<file path="src/rtl/gray_stream_decoder.sv">
// Streaming Gray-to-binary decoder with step classification (hold/up/down/jump)
// and a saturating illegal-step counter. Optional parity checking: GRAY_DEC_PARITY_EN.
module gray_stream_decoder #(
  parameter int VEC_W     = 4,
  parameter int ERR_CNT_W = 8
) (
  input  logic                 clk,
  input  logic                 reset_n,
  input  logic                 clear_i,
  input  logic [VEC_W-1:0]     gray_i,
  input  logic                 in_valid_i,
  output logic                 in_ready_o,
`ifdef GRAY_DEC_PARITY_EN
  input  logic                 gray_par_i,
  output logic                 par_err_o,
`endif
  output logic [VEC_W-1:0]     bin_o,
  output logic [1:0]           dir_o,
  output logic                 step_err_o,
  output logic                 out_valid_o,
  input  logic                 out_ready_i,
  output logic [ERR_CNT_W-1:0] err_cnt_o,
  output logic                 state_o
);

  // Handshake: a word moves on a side when its valid and ready are both high in
  // the same cycle. in_ready is combinational on out_ready so a full output
  // register can be replaced in the cycle it drains (one word per cycle).

  typedef enum logic {
    NOREF = 1'b0,
    TRACK = 1'b1
  } state_t;

  localparam logic [VEC_W-1:0] ALL_ONES = {VEC_W{1'b1}};
  localparam logic [VEC_W-1:0] ONE      = {{(VEC_W-1){1'b0}}, 1'b1};

  state_t             state_q;
  state_t             state_d;
  logic [VEC_W-1:0]   prev_bin_q;
  logic [VEC_W-1:0]   bin_new;
  logic [VEC_W-1:0]   diff;
  logic [1:0]         dir_new;
  logic               step_err_new;
  logic               par_bad;
  logic               accept;
  logic               load_ref;
  logic               cnt_inc;

  assign in_ready_o = !out_valid_o || out_ready_i;
  assign accept     = in_valid_i && in_ready_o;
  assign state_o    = state_q;

`ifdef GRAY_DEC_PARITY_EN
  assign par_bad = gray_par_i ^ (^gray_i);
`else
  assign par_bad = 1'b0;
`endif

  // Binary bit i is the XOR of all Gray bits from i up to the MSB.
  always_comb begin
    bin_new = '0;
    for (int i = 0; i < VEC_W; i++) begin
      bin_new[i] = ^(gray_i >> i);
    end
  end

  assign diff = bin_new - prev_bin_q;

  // State register
  always_ff @(posedge clk or negedge reset_n) begin
    if (!reset_n) begin
      state_q <= NOREF;
    end else begin
      state_q <= state_d;
    end
  end

  // Next state: a clear forgets the reference, but a same-cycle good word
  // immediately becomes the new one.
  always_comb begin
    state_d = state_q;
    if (clear_i) begin
      state_d = load_ref ? TRACK : NOREF;
    end else if (load_ref) begin
      state_d = TRACK;
    end
  end

  // Output decode: classification of the word being accepted.
  always_comb begin
    dir_new      = 2'b00;
    step_err_new = 1'b0;
    if (state_q == TRACK && !clear_i) begin
      if (diff == '0) begin
        dir_new = 2'b00;
      end else if (diff == ONE) begin
        dir_new = 2'b01;
      end else if (diff == ALL_ONES) begin
        dir_new = 2'b10;
      end else begin
        dir_new      = 2'b11;
        step_err_new = 1'b1;
      end
    end
  end

  assign load_ref = accept && !par_bad;
  assign cnt_inc  = accept && !clear_i && (step_err_new || par_bad);

  always_ff @(posedge clk or negedge reset_n) begin
    if (!reset_n) begin
      prev_bin_q <= '0;
    end else if (load_ref) begin
      prev_bin_q <= bin_new;
    end
  end

  always_ff @(posedge clk or negedge reset_n) begin
    if (!reset_n) begin
      out_valid_o <= 1'b0;
      bin_o       <= '0;
      dir_o       <= 2'b00;
      step_err_o  <= 1'b0;
`ifdef GRAY_DEC_PARITY_EN
      par_err_o   <= 1'b0;
`endif
    end else if (accept) begin
      out_valid_o <= 1'b1;
      bin_o       <= bin_new;
      dir_o       <= dir_new;
      step_err_o  <= step_err_new;
`ifdef GRAY_DEC_PARITY_EN
      par_err_o   <= par_bad;
`endif
    end else if (out_ready_i) begin
      out_valid_o <= 1'b0;
    end
  end

  // Saturating error counter; a clear wins over any increment.
  always_ff @(posedge clk or negedge reset_n) begin
    if (!reset_n) begin
      err_cnt_o <= '0;
    end else if (clear_i) begin
      err_cnt_o <= '0;
    end else if (cnt_inc && (err_cnt_o != {ERR_CNT_W{1'b1}})) begin
      err_cnt_o <= err_cnt_o + ERR_CNT_W'(1);
    end
  end

endmodule

</file>
<file path="config.mk">
export PLATFORM = asap7
export DESIGN_NAME = gray_stream_decoder
export DESIGN_NICKNAME = d
export VERILOG_FILES = /design/src/rtl/gray_stream_decoder.sv
export SDC_FILE = /design/constraint.sdc
export NUM_CORES = 1
export LEC_CHECK = 0
export BUFFER_PORTS_ARGS = -buffer_cell BUFx2_ASAP7_75t_R
export CORE_ASPECT_RATIO = 1.4
export CORE_MARGIN = 3
export CORE_UTILIZATION = 40
export CORNER = BC
export CTS_CLUSTER_DIAMETER = 10
export DETAILED_ROUTE_END_ITERATION = 12
export GPL_TIMING_DRIVEN = 0
export PLACE_DENSITY_LB_ADDON = 0.25
export REMOVE_ABC_BUFFERS = 1
export SYNTH_ARGS = -nofsm -noshare
export SYNTH_HDL_FRONTEND = slang
export SYNTH_SLANG_ARGS = --single-unit
</file>
<file path="constraint.sdc">
# times in ps, capacitances in fF
create_clock -name clk -period 460 [get_ports clk]
set_input_delay 69 -clock clk [delete_from_list [all_inputs] [get_ports clk]]
set_output_delay 69 -clock clk [all_outputs]
set_load 3 [all_outputs]
</file>
<file path="asap7_excerpts/config.mk">
# From asap7/config.mk (excerpt)
# The design's config.mk overrides what is set with ?=.
export DONT_USE_CELLS          = *x1p*_ASAP7* *xp*_ASAP7*
export DONT_USE_CELLS          += SDF* ICG*
export PLACE_DENSITY ?= 0.60
export MIN_ROUTING_LAYER       ?= M2
export MIN_CLK_ROUTING_LAYER   ?= M4
export MAX_ROUTING_LAYER       ?= M7
</file>
<file path="asap7_excerpts/tech.lef">
# From asap7/lef/asap7_tech_1x_201209.lef (excerpt)
LAYER M1
  TYPE ROUTING ;
  DIRECTION VERTICAL ;
  PITCH 0.036 ;
  WIDTH 0.018 ;
END M1
LAYER M2
  TYPE ROUTING ;
  DIRECTION HORIZONTAL ;
  WIDTH 0.018 ;
  PITCH 0.045 0.036 ;
END M2
LAYER M3
  TYPE ROUTING ;
  DIRECTION VERTICAL ;
  PITCH 0.036 ;
  WIDTH 0.018 ;
END M3
LAYER M4
  TYPE ROUTING ;
  DIRECTION HORIZONTAL ;
  PITCH 0.048 ;
  WIDTH 0.024 ;
END M4
LAYER M5
  TYPE ROUTING ;
  DIRECTION VERTICAL ;
  PITCH 0.048 ;
  WIDTH 0.024 ;
END M5
LAYER M6
  TYPE ROUTING ;
  DIRECTION HORIZONTAL ;
  PITCH 0.064 ;
  WIDTH 0.032 ;
END M6
LAYER M7
  TYPE ROUTING ;
  DIRECTION VERTICAL ;
  PITCH 0.064 ;
  WIDTH 0.032 ;
  TYPE ROUTING ;
  DIRECTION VERTICAL ;
END M7
# From asap7/lef/asap7sc7p5t_28_R_1x_220121a.lef (excerpt)
SITE asap7sc7p5t
  CLASS CORE ;
  SIZE 0.054 BY 0.270 ;
END asap7sc7p5t
</file>
<file path="asap7_excerpts/setRC.tcl">
# From asap7/setRC.tcl (excerpt)
# Resistance in kohm and capacitance in fF, per um of wire. Final timing uses extracted values instead.
set_layer_rc -layer M2 -resistance 4.62311E-02 -capacitance 1.84542E-01
set_layer_rc -layer M3 -resistance 3.63251E-02 -capacitance 1.53955E-01
set_layer_rc -layer M4 -resistance 2.03083E-02 -capacitance 1.89434E-01
set_layer_rc -layer M5 -resistance 1.93005E-02 -capacitance 1.71593E-01
set_layer_rc -layer M6 -resistance 1.18619E-02 -capacitance 1.76146E-01
set_layer_rc -layer M7 -resistance 1.25311E-02 -capacitance 1.47030E-01
set_wire_rc -signal -resistance 3.23151E-02 -capacitance 1.73323E-01
set_wire_rc -clock -resistance 5.13971E-02 -capacitance 1.44549E-01
</file>
<file path="asap7_excerpts/cells.lib">
/* An excerpt, not the whole library; the values are those that the flow read. Cells: for some kinds
   of gate, the type with the most total area after synthesis of the first run. It also covers part
   of the worst setup path after layout of the first run. Delay tables are given for some arcs of
   that path. Units and nominal conditions, the same in each file, are given once. Everything else
   is left out. */
/* asap7/lib/NLDM/asap7sc7p5t_AO_RVT_FF_nldm_211120.lib.gz */
library (asap7sc7p5t_AO_RVT_FF_nldm_211120) {
  delay_model : table_lookup;
  capacitive_load_unit (1,ff);
  leakage_power_unit : "1pW";
  time_unit : "1ps";
  voltage_unit : "1V";
  input_threshold_pct_fall : 50;
  input_threshold_pct_rise : 50;
  nom_temperature : 0;
  nom_voltage : 0.77;
  output_threshold_pct_fall : 50;
  output_threshold_pct_rise : 50;
  slew_lower_threshold_pct_fall : 10;
  slew_lower_threshold_pct_rise : 10;
  slew_upper_threshold_pct_fall : 90;
  slew_upper_threshold_pct_rise : 90;
  operating_conditions (PVT_0P77V_0C) {
    process : 1;
    temperature : 0;
    voltage : 0.77;
  }
  cell (AO21x1_ASAP7_75t_R) {
    area : 0.08748;
    leakage_power () {
      value : 82.0151;
    }
    pin (Y) {
      direction : output;
      function : "(A1 * A2) + (B)";
    }
    pin (A1) {
      direction : input;
      capacitance : 0.620008;
    }
    pin (A2) {
      direction : input;
      capacitance : 0.634173;
    }
    pin (B) {
      direction : input;
      capacitance : 0.634463;
    }
  }
}
/* asap7/lib/NLDM/asap7sc7p5t_INVBUF_RVT_FF_nldm_220122.lib.gz */
library (asap7sc7p5t_INVBUF_RVT_FF_nldm_211120) {
  cell (INVx1_ASAP7_75t_R) {
    area : 0.04374;
    leakage_power () {
      value : 32.6162;
    }
    pin (Y) {
      direction : output;
      function : "!A";
    }
    pin (A) {
      direction : input;
      capacitance : 0.683716;
    }
  }
}
/* asap7/lib/NLDM/asap7sc7p5t_OA_RVT_FF_nldm_211120.lib.gz */
library (asap7sc7p5t_OA_RVT_FF_nldm_211120) {
  lu_table_template (delay_template_7x7_x1) {
    variable_1 : input_net_transition;
    variable_2 : total_output_net_capacitance;
  }
  cell (OA211x2_ASAP7_75t_R) {
    area : 0.11664;
    pin (Y) {
      direction : output;
      function : "(A1 * B * C) + (A2 * B * C)";
      timing () {
        related_pin : "A2";
        timing_sense : positive_unate;
        timing_type : combinational;
        cell_rise (delay_template_7x7_x1) {
          index_1 ("5, 10, 20, 40, 80, 160, 320");
          index_2 ("1.44, 2.88, 5.76, 11.52, 23.04, 46.08, 92.16");
          values ( \
            "18.9111, 21.8162, 26.5838, 34.8816, 50.3888, 80.7696, 141.318", \
            "20.1129, 22.9737, 27.7527, 36.0549, 51.5741, 81.9599, 142.505", \
            "22.9453, 25.7867, 30.5321, 38.8452, 54.363, 84.7548, 145.299", \
            "27.1119, 30.025, 34.8583, 43.2293, 58.7488, 89.155, 149.69", \
            "32.6219, 35.5712, 40.3539, 48.7718, 64.4179, 94.6897, 155.235", \
            "39.4536, 42.5448, 47.4759, 55.8553, 71.3019, 101.83, 162.8", \
            "46.9793, 50.5688, 55.9108, 64.4178, 79.9868, 110.3, 170.976" \
          );
        }
      }
    }
    pin (A1) {
      direction : input;
      capacitance : 0.541166;
    }
    pin (A2) {
      direction : input;
      capacitance : 0.570419;
    }
    pin (B) {
      direction : input;
      capacitance : 0.437017;
    }
    pin (C) {
      direction : input;
      capacitance : 0.447261;
    }
  }
}
/* asap7/lib/NLDM/asap7sc7p5t_SIMPLE_RVT_FF_nldm_211120.lib.gz */
library (asap7sc7p5t_SIMPLE_RVT_FF_nldm_250407) {
  lu_table_template (delay_template_7x7) {
    variable_1 : input_net_transition;
    variable_2 : total_output_net_capacitance;
  }
  cell (OR3x2_ASAP7_75t_R) {
    area : 0.10206;
    pin (Y) {
      direction : output;
      function : "(A) + (B) + (C)";
      timing () {
        related_pin : "B";
        timing_sense : positive_unate;
        timing_type : combinational;
        cell_rise (delay_template_7x7) {
          index_1 ("5, 10, 20, 40, 80, 160, 320");
          index_2 ("1.44, 2.88, 5.76, 11.52, 23.04, 46.08, 92.16");
          values ( \
            "12.0318, 14.27, 18.304, 26.0259, 41.2897, 71.7124, 132.494", \
            "13.5939, 15.8277, 19.8661, 27.596, 42.8662, 73.2882, 134.08", \
            "16.2058, 18.453, 22.5032, 30.2436, 45.5139, 75.9558, 136.753", \
            "19.6986, 21.9849, 26.0502, 33.8443, 49.1287, 79.5761, 140.361", \
            "24.005, 26.3966, 30.5144, 38.2967, 53.6134, 84.0855, 144.866", \
            "28.9403, 31.5504, 35.8166, 43.5949, 58.8459, 89.2975, 150.195", \
            "33.5058, 36.5567, 41.1998, 49.1488, 64.3629, 94.7786, 155.537" \
          );
        }
      }
    }
    pin (A) {
      direction : input;
      capacitance : 0.654571;
    }
    pin (B) {
      direction : input;
      capacitance : 0.613134;
    }
    pin (C) {
      direction : input;
      capacitance : 0.643408;
    }
  }
  cell (XOR2x2_ASAP7_75t_R) {
    area : 0.16038;
    cell_leakage_power : 157.72;
    leakage_power () {
      value : 157.72;
    }
    pin (Y) {
      direction : output;
      function : "(A * !B) + (!A * B)";
      timing () {
        related_pin : "A";
        timing_sense : non_unate;
        timing_type : combinational;
        cell_rise (delay_template_7x7) {
          index_1 ("5, 10, 20, 40, 80, 160, 320");
          index_2 ("1.44, 2.88, 5.76, 11.52, 23.04, 46.08, 92.16");
          values ( \
            "23.4709, 26.0977, 30.5693, 38.6187, 54.0005, 84.4399, 145.205", \
            "24.9618, 27.5928, 32.0635, 40.1134, 55.4939, 85.9426, 146.701", \
            "27.5547, 30.1879, 34.6614, 42.7134, 58.1006, 88.5449, 149.304", \
            "31.3886, 34.001, 38.463, 46.5056, 61.9142, 92.3565, 153.093", \
            "37.0121, 39.6316, 44.0942, 52.1406, 67.5065, 97.9539, 158.701", \
            "45.4209, 48.0438, 52.5235, 60.5976, 75.9754, 106.402, 167.142", \
            "58.165, 60.816, 65.3113, 73.4073, 88.825, 119.302, 180.009" \
          );
        }
      }
    }
    pin (A) {
      direction : input;
      capacitance : 0.995826;
    }
    pin (B) {
      direction : input;
      capacitance : 1.08174;
    }
  }
}
/* asap7/lib/NLDM/asap7sc7p5t_SEQ_RVT_FF_nldm_220123.lib */
library (asap7sc7p5t_SEQ_RVT_FF_nldm_220123) {
  cell (DFFASRHQNx1_ASAP7_75t_R) {
    area : 0.37908;
    leakage_power () {
      value : 190.671;
    }
    pin (QN) {
      direction : output;
      function : "IQN";
    }
    pin (CLK) {
      direction : input;
      capacitance : 0.503152;
    }
    pin (D) {
      direction : input;
      capacitance : 0.623429;
    }
    pin (RESETN) {
      direction : input;
      capacitance : 0.802909;
    }
    pin (SETN) {
      direction : input;
      capacitance : 1.16446;
    }
    ff (IQN,IQNN) {
      clear : "!SETN";
      clocked_on : "CLK";
      next_state : "!D";
      preset : "!RESETN";
    }
  }
}
</file>
-- Word level (Yosys, flattened, before mapping)
Cells that the tools add are included.
W data, S select, Z words.
- eq/ne operators: 3
- reductions and logical operators: 16
- multiplexer cells: 15
- $add $sub $neg: 2
- operator list (cell ; count):
    $mux W8 ; 2
    $reduce_xor A4 Y1 ; 4
    $mux W1 ; 10
    $add A8 B1 Y8 const B ; 1
    $ne A8 B8 Y1 const B ; 1
    $mux W2 ; 3
    $reduce_bool A2 Y1 ; 3
    $logic_and A1 B1 Y1 ; 5
    $eq A4 B1 Y1 const B ; 1
    $eq A4 B4 Y1 const B ; 1
    $logic_not A4 Y1 ; 1
    $sub A4 B4 Y4 ; 1
    $logic_not A1 Y1 ; 2
    $logic_or A1 B1 Y1 ; 1
- register bits after elaboration: 17
- bits of input ports: 9
- output and inout bits: 18
- word-level logic and storage cells: 42

-- Longest topological paths before layout
Gate-level depths: netlist of the first run.
- depth in word-level cells: 11
- mapped depth: 12

-- Worst setup path after synthesis of the first run
OpenSTA, ideal clock, no wires.
- path type: input to register
- start point: input port gray_i[2]
- end point: register err_cnt_o[5]
- library setup time: 14.7 ps
- path slack: 92.1 ps
- cell stages on the path: 12
- arrival: 353.2 ps
- cell sequence: XOR2x2 -> XOR2x2 -> XNOR2x2 -> OR2x2 -> FAx1 -> XOR2x2 -> XNOR2x2 -> OR3x1 -> AO21x1 -> NAND2x1 -> OA31x2 -> OA21x2
- word-level cells in the longest chain between the ends: 10
- elaborated cells on any way between the ends: 14
- those cells by class: 1 x add/sub; 2 x eq/ne; 4 x mux; 7 x reduce/logical
- ends and longest elaborated chain (what ; RTL line ; source):
    start, declared ; 10 ; input logic [VEC_W-1:0] gray_i,
    $reduce_xor A4 Y1 * ; 64 ; bin_new[i] = ^(gray_i >> i);
    named net bin_new[1] ; 41 ; logic [VEC_W-1:0] bin_new;
    $sub A4 B4 Y4 * ; 68 ; assign diff = bin_new - prev_bin_q;
    $eq A4 B4 Y1 ; 99 ; end else if (diff == ALL_ONES) begin
    $mux W1 ; 99 ;
    $mux W1 ; 97 ; end else if (diff == ONE) begin
    $mux W1 * ; 95 ; if (diff == '0) begin
    $mux W1 * ; 94 ; if (state_q == TRACK && !clear_i) begin
    $logic_and A1 B1 Y1 * ; 109 ; assign cnt_inc = accept && !clear_i && (step_err_new || par_bad);
    $logic_and A1 B1 Y1 * ; 147 ; end else if (cnt_inc && (err_cnt_o != {ERR_CNT_W{1'b1}})) begin
    $reduce_bool A2 Y1 (no source line) * ; -- ;
    end signal, assigned ; 148 ; err_cnt_o <= err_cnt_o + ERR_CNT_W'(1);
    end, declared ; 22 ; output logic [ERR_CNT_W-1:0] err_cnt_o,
Mark *: on every way through the listed nets, which the timed path passes. The rest lies on a longest branch.
A chain may end at the register's enable or synchronous reset.

-- Worst setup path in the final report of the first run
- start point: input port gray_i[3]
- end point: register err_cnt_o[1]
The elaborated chain is that of the path after synthesis.

-- Cells and area after synthesis of the first run, for the excerpt's cell types
- cells by type (cell ; count ; total area (um^2)):
    DFFASRHQNx1 ; 17 ; 6.444
    INVx1 ; 23 ; 1.006
    AO21x1 ; 10 ; 0.875
    XOR2x2 ; 5 ; 0.802
    OA211x2 ; 3 ; 0.350
    OR3x2 ; 1 ; 0.102
    types not in the excerpt (24) ; 63 ; 7.407
    total ; 122 ; 16.986

-- Slew, load and delay along the final worst setup path of the first run
Extracted parasitics: loads include the wires, and delays are computed at the effective capacitance, not at the whole load.
- path type: input to register
- input arrival: 69.0 ps
- arc by arc (cell ; pins ; edge in and out ; wire delay to the input (ps) ; slew at the input (ps) ; fanout ; output load (fF) ; cell delay (ps)):
    BUFx2 ; A to Y ; fall to fall ; 0.1 ; 0.2 ; 3 ; 3.01 ; 14.0
    XOR2x2 ; A to Y ; fall to rise ; 0.4 ; 11.2 ; 5 ; 5.12 ; 31.1
    XOR2x2 ; B to Y ; rise to rise ; 0.7 ; 20.6 ; 5 ; 6.42 ; 36.3
    XNOR2x2 ; B to Y ; rise to fall ; 0.4 ; 24.0 ; 2 ; 1.60 ; 28.4
    OR2x2 ; B to Y ; fall to fall ; 0.1 ; 9.0 ; 1 ; 2.28 ; 18.8
    FAx1 ; B to CON ; fall to rise ; 0.1 ; 10.7 ; 1 ; 1.23 ; 19.3
    XOR2x2 ; B to Y ; rise to rise ; 0.1 ; 33.5 ; 1 ; 1.05 ; 30.6
    XNOR2x2 ; B to Y ; rise to fall ; 0.1 ; 8.1 ; 4 ; 3.76 ; 29.0
    OR3x1 ; C to Y ; fall to fall ; 0.4 ; 14.9 ; 1 ; 0.90 ; 22.1
    AO21x1 ; B to Y ; fall to fall ; 0.1 ; 9.5 ; 5 ; 3.86 ; 24.2
    NAND2x1 ; B to Y ; fall to rise ; 0.3 ; 23.2 ; 4 ; 3.29 ; 19.2
    OR3x2 ; B to Y ; rise to rise ; 0.2 ; 28.0 ; 4 ; 3.42 ; 20.4
    OA211x2 ; A2 to Y ; rise to rise ; 0.5 ; 13.8 ; 1 ; 0.98 ; 20.3
- arrival: 386.3 ps
- data required time: 479.5 ps
- path slack: 93.1 ps

==> results.md, run 1 <==
* DR pass1 iterations at 2
* Die X at approximately 12 um
* Fin util at 0.538
* WP data required at between 400 and 500 ps
* Total track usage at 0.0283
* PD cells at 7760 nW/um^2
* Kind of critical path: primary input to flip-flop
* Unrepaired setup endpoints after global routing: false
* Cell taking the most area after synthesis: DFFASRHQNx1
* CTS buffer count at 3
* Die Y at about 14 um
* Cell count after synthesis at about 120
* Worst Path Max Fanout at 5
* DP Area at ~21 um^2
* # IOs at 27
* Top cells by area, synth: DFFASRHQNx1, INVx1, AO21x1
* Final Slew Violations at 0
* Main combinational cell family by area after synthesis: simple AND/OR/NAND/NOR gates
* GP Congestion at between 0.5 and 0.6
* Core area at 39.8 um^2
* Vias in the first global route at 1197
* Detailed placement HPWL at 315 um
* Via count at about 1200
* Die Area at 158 um^2
* PostCTS Resize Cnt at 0
* XOR/XNOR Fraction of Synth Area at 0.0858
* Clock net sink count at 17
* Minimum clock period after layout at around 370 ps
* Compound-Gate Fraction of Synth Area at 0.191
* Worst setup EP type: flip-flop
* Vias per inst at roughly 5.5
* Fmax at approximately 2700 MHz
* CTS tree: built
* Slew @ Worst Pin at approximately 58 ps
* Post-CTS Setup Inserts at 0
* Adder-Cell Fraction of Synth Area at 0.0197
* Final hold vios at 0
* Clock transition at path regs at ~21 ps
* Largest net degree at the start of global routing at 18
* Synth warn at 1
* Nets at 178
* DRC Markers at 0
* Design Area, Final at between 20 and 25 um^2
* Leak pwr at around 11 nW
* Tcrit/Tclk final at 0.798
* 1st-iter DRT viols at 11
* Cell Area, Synth at approximately 17 um^2
* Floorplan row count at 27
* Global-route wire length before repair at just under 600 um
* PortBufs at 26
* Antenna viol nets, final at 0
* Post-synth top area share at 0.379
* Filler cells at ~220
* Final setup vio count at 0
* CP startpoint kind: primary input
* H-tree depth at 1
* Status: finished clean
* Worst VDD drop at 2.62 mV
* Final WL at roughly 370 um
* Critical path arrival at 386 ps
* Clk buf depth at 2
* Yosys cell types at 30
* Worst min path class: primary input to async pin
* Hold buffers post-CTS at 0
* Worst skew pair latency at ~32 ps
* Syn Area/Cell at around 0.14 um^2
* Register bit total from synthesis at 17
* GR Overflow Total at 0
* Fin Clk Skew at around 2.2 ps
* Wire length per cell at 1.67 um
* CTS Root Cell: BUFx2
* Post-synthesis simple-gate area fraction at 0.258
* Max_cap viols at 0
* Initial Util at 0.427
* Setup TNS at 0 ps
* Area grow syn2layout at 25.8%
* Worst rel slew slack at 0.818
* Share of layout cells above drive strength 1 at 0.401
* Seq/Total Area, Yosys at 0.379
* Antenna diodes at 0
[layer usage]
layer  part of all wire  GRT usage  routed length [um]  vias up
M6                    0          0                   0        0
M2                 0.33     0.0485                 121      671
M7                    0          0                   0        -
M4                 0.16     0.0274                  59       11
M5                0.022    0.00740                   8        0
M1                    -          -                   -      478
M3                 0.49     0.0557                 180       57
[worst max-delay path: stages]
cell,delay (ps)
BUFx2,14
XOR2x2,31
XOR2x2,36
XNOR2x2,28
OR2x2,19
FAx1,19
XOR2x2,31
XNOR2x2,29
OR3x1,22
AO21x1,24
NAND2x1,19
OR3x2,20
OA211x2,20
[cell usage after synthesis (all sizes together)]
cell,number
XNOR2,4
AO21,10
BUF,1
AO31,3
AND3,6
OR5,2
AND2,3
OR4,1
AND4,1
NOR2,3
NAND3,3
FA,1
OA31,1
INV,23
AOI21,1
OR3,7
OR2,9
MAJ,1
OA211,3
XOR2,5
TIEHI,1
NAND2,7
OA21,5
AO32,4
DFFASRHQN,17
[state kept, by name, summed over array words and instances, names as in the netlist]
register / cells
err_cnt_o: 8
state_o: 1
out_valid_o: 1
dir_o: 2
step_err_o: 1
bin_o: 4
[through the flow]
step	power, mW	cells	worst slack [ps]	hold slack (ps)
floorplan	0.124	137	92.1	43.8
global placement	0.138	217	63.4	46.4
detailed placement	0.139	217	61.1	46.4
CTS	0.168	221	95.4	40.4
global route	0.173	221	90.0	37.4
finish	0.166	221	93.1	38.8
[worst paths after layout]
| check | end | cells after the start | startpoint | slack, ps |
|---|---|---|---|---|
| worst max-delay path | err_cnt_o[1]$_DFFE_PN0P_ | 13 | gray_i[3] | 93 |
| worst max register to register | err_cnt_o[1]$_DFFE_PN0P_ | 9 | bin_o[0]$_DFFE_PN0P_ | 182 |
| max in group asynchronous | bin_o[0]$_DFFE_PN0P_ | 1 | reset_n | 406 |
| min in group clk | dir_o[0]$_DFFE_PN0P_ | 2 | dir_o[0]$_DFFE_PN0P_ | 47 |
| worst min register to register | dir_o[0]$_DFFE_PN0P_ | 2 | dir_o[0]$_DFFE_PN0P_ | 47 |
| worst min-delay path | dir_o[0]$_DFFE_PN0P_ | 1 | reset_n | 39 |
[cell families after synthesis]
family,count (synthesis)
buffers and inverters,24
AO/OA/AOI/OAI,27
AND/OR/NAND/NOR,42
adder cells (fa/ha/maj),2
other,1
XOR/XNOR,9
flip-flops,17
[final cells by class]
| class | count | area [um^2] | area share |
|---|---|---|---|
| tie | 17 | 0.744 | 0.0348 |
| inverter | 23 | 1.01 | 0.0471 |
| tap | 54 | 1.57 | 0.0737 |
| sequential | 17 | 6.44 | 0.302 |
| multi-input combinational | 80 | 9.42 | 0.441 |
| timing repair buffer | 26 | 1.90 | 0.0887 |
| clock buffer | 4 | 0.292 | 0.0136 |
[cell usage in the layout, fill, tap and decap left out, drive strengths merged, types with 2 or more instances in the layout]
cell / instances
NAND3: 3
INV: 23
AO21: 10
DFFASRHQN: 17
XOR2: 5
NAND2: 7
OA21: 5
TIEHI: 17
OA211: 3
AO31: 3
OR5: 2
AND2: 3
AND3: 6
AO32: 4
OR2: 9
XNOR2: 4
NOR2: 3
OR3: 7
BUF: 30
[power breakdown]
part | switching, mW | internal (mW)
Combinational | 0.0476 | 0.0402
Clock | 0.0170 | 0.0116
Sequential | 0.00447 | 0.0450
Total | 0.0691 | 0.0968
Power figures use the tool's default switching activity.
==> inputs of run 2 (changes only) <==
clock period = 350 ps   (was 460 ps; I/O delays follow)
==> run 2 against run 1 <==
Against the previous run: utilization increased by 0.44 points; sequential power increased by 31%; hold slack got worse by 16 ps; critical path type unchanged; largest cell class unchanged.
==> results.md, run 2 (synthesized netlist as in run 1, its figures left out) <==
* Status: finished clean
* Minimum clock period after layout at between 300 and 400 ps
* Most common cell after layout, fill and taps aside: BUFx2
* Clock transition at path regs at 21 ps (about the same)
* Max_cap viols at 0 (unchanged)
* Worst min path class: primary input to async pin
* Design Area, Final at 21.5 um^2 (+0.82%)
* CP max stage cell: XOR2x2
* R2R Path Start: bin_o[0]$_DFFE_PN0P_
* Initial Util at 0.427 (unchanged)
* Die X at 11.5 um (unchanged)
* Most frequent CP cell: XOR2x2
* H-tree depth at 1 (unchanged)
* Largest net degree at the start of global routing at 18 (unchanged)
* Floorplan row count at 27 (unchanged)
* Clk buf depth at 2 (unchanged)
* CP max stage delay at 31 ps (-5 ps)
* Area grow syn2layout at 26.9%
* WP data required at 369 ps (-110 ps)
* Core area at 39.8 um^2 (unchanged)
* Detailed placement HPWL at 315 um (unchanged)
* Tcrit/Tclk final at 0.980
* CTS buffer count at 3 (unchanged)
* CP Cell Sequence: BUFx2 -> XOR2x2 -> XOR2x2 -> XNOR2x2 -> OR2x2 -> FAx1 -> XOR2x2 -> XNOR2x2 -> OR3x1 -> AO21x1 -> NAND2x1 -> OR3x2 -> OA211x2
* Die Area at 158 um^2 (unchanged)
* CTS Root Cell: BUFx2
* Largest regs: err_cnt_o: 8 flops, bin_o: 4 flops, dir_o: 2 flops
* PostCTS Resize Cnt at 0 (unchanged)
* DR pass1 iterations at 2 (unchanged)
* Slew @ Worst Pin at 57.8 ps (-0.430 ps)
* Kind of critical path: primary input to flip-flop
* Total track usage at 0.0283 (unchanged)
* Final setup vio count at 0 (unchanged)
* Global-route wire length before repair at 590 um (unchanged)
* DP Area at 21.1 um^2 (unchanged)
* Final Slew Violations at 0 (unchanged)
* Final WL at 371 um (+0.82%)
* Hold buffers post-CTS at 0 (unchanged)
* Wire length per cell at 1.66 um (about the same)
* CP startpoint kind: primary input
* Vias in the first global route at 1197 (unchanged)
* Clock net sink count at 17 (unchanged)
* Worst VDD drop at 3.46 mV (+32%)
* Vias per inst at 5.45 (-0.98%)
* Share of layout cells above drive strength 1 at 0.408 (+0.00709)
* Die Y at 13.7 um (unchanged)
* GR Overflow Total at 0 (unchanged)
* PD cells at 10200 nW/um^2 (+32%)
* Via count at 1216 (-0.082%)
* DRC Markers at 0 (unchanged)
* Antenna diodes at 0 (unchanged)
* Final hold slack at 22.4 ps (-16.5 ps)
* Reg with most FFs: err_cnt_o
* Worst skew pair latency at 32 ps (about the same)
* Post-CTS Setup Inserts at 0 (unchanged)
* Tot Pwr at 0.221 mW (+33%)
* Worst Path Max Fanout at 5 (unchanged)
* CTS tree: built
* Antenna viol nets, final at 0 (unchanged)
* Critical path startpoint: gray_i[3]
* Worst rel slew slack at 0.819 (+0.00134)
* Final hold vios at 0 (unchanged)
* GP Congestion at 0.501 (unchanged)
* Fin Clk Skew at 2.03 ps (-0.141 ps)
* Fin util at 0.542 (+0.00440)
* # IOs at 27 (unchanged)
* 1st-iter DRT viols at 15 (+4)
* Worst setup EP type: flip-flop
* Unrepaired setup endpoints after global routing: false
* Leak pwr at 11.2 nW (+1.2%)
* Nets at 180 (+1.1%)
* Number of flip-flops in the largest register at 8 (unchanged)
* Fmax at between 2000 and 3000 MHz
* PortBufs at 26 (unchanged)
* Critical path arrival at 363 ps (-24 ps)
* Most frequent cells in the layout: BUFx2, INVx1, DFFASRHQNx1, TIEHIx1, AO21x1
==> run 2: worst paths after layout <==
kind                                            endpoint  slack, ps  depth (start not counted)
min in group clk                 out_valid_o$_DFFE_PN0P_         32                          3
worst min-delay path                dir_o[0]$_DFFE_PN0P_         22                          1
worst max register to register  err_cnt_o[1]$_DFFE_PN0P_         71                          9
worst min register to register      dir_o[0]$_DFFE_PN0P_         47                          2
worst max-delay path            err_cnt_o[1]$_DFFE_PN0P_          7                         13
max in group asynchronous           bin_o[0]$_DFFE_PN0P_        313                          1
==> run 2: stage by stage <==
stage               setup TNS (ps)  std cells  worst slack [ps]
CTS                              0        221              1.94
detailed placement            -226        217             -32.4
finish                           0        223              6.84
floorplan                    -4.28        137             -1.36
global placement              -202        217             -30.1
global route                     0        223              3.70
==> run 2: area by class of cell <==
cell class	instances	area, um^2
inverters	23	1.01
clock buffers	4	0.292
multi-input cells	80	9.42
well taps	54	1.57
flip-flops and latches	17	6.44
fillers	219	18.2
repair buffers	28	2.07
tie cells	17	0.744
==> run 2: critical path, delay by kind of cell <==
family | cells | cell delay (ps)
buffers and inverters | 1 | 14
XOR/XNOR | 5 | 147
adder cells (fa/ha/maj) | 1 | 19
AO/OA/AOI/OAI | 2 | 44
AND/OR/NAND/NOR | 4 | 82
==> run 2: per-layer routing <==
layer  vias up  GRT usage  wire length (um)
M4          11     0.0274                59
M2         667     0.0485               122
M1         482          -                 -
M7           -          0                 0
M6           0          0                 0
M5           0    0.00740                 8
M3          56     0.0557               181
==> run 2: where the power goes <==
| group | switching [mW] | internal (mW) |
|---|---|---|
| clock network | 0.0224 | 0.0153 |
| registers | 0.00588 | 0.0592 |
| logic | 0.0634 | 0.0545 |
| total | 0.0916 | 0.129 |
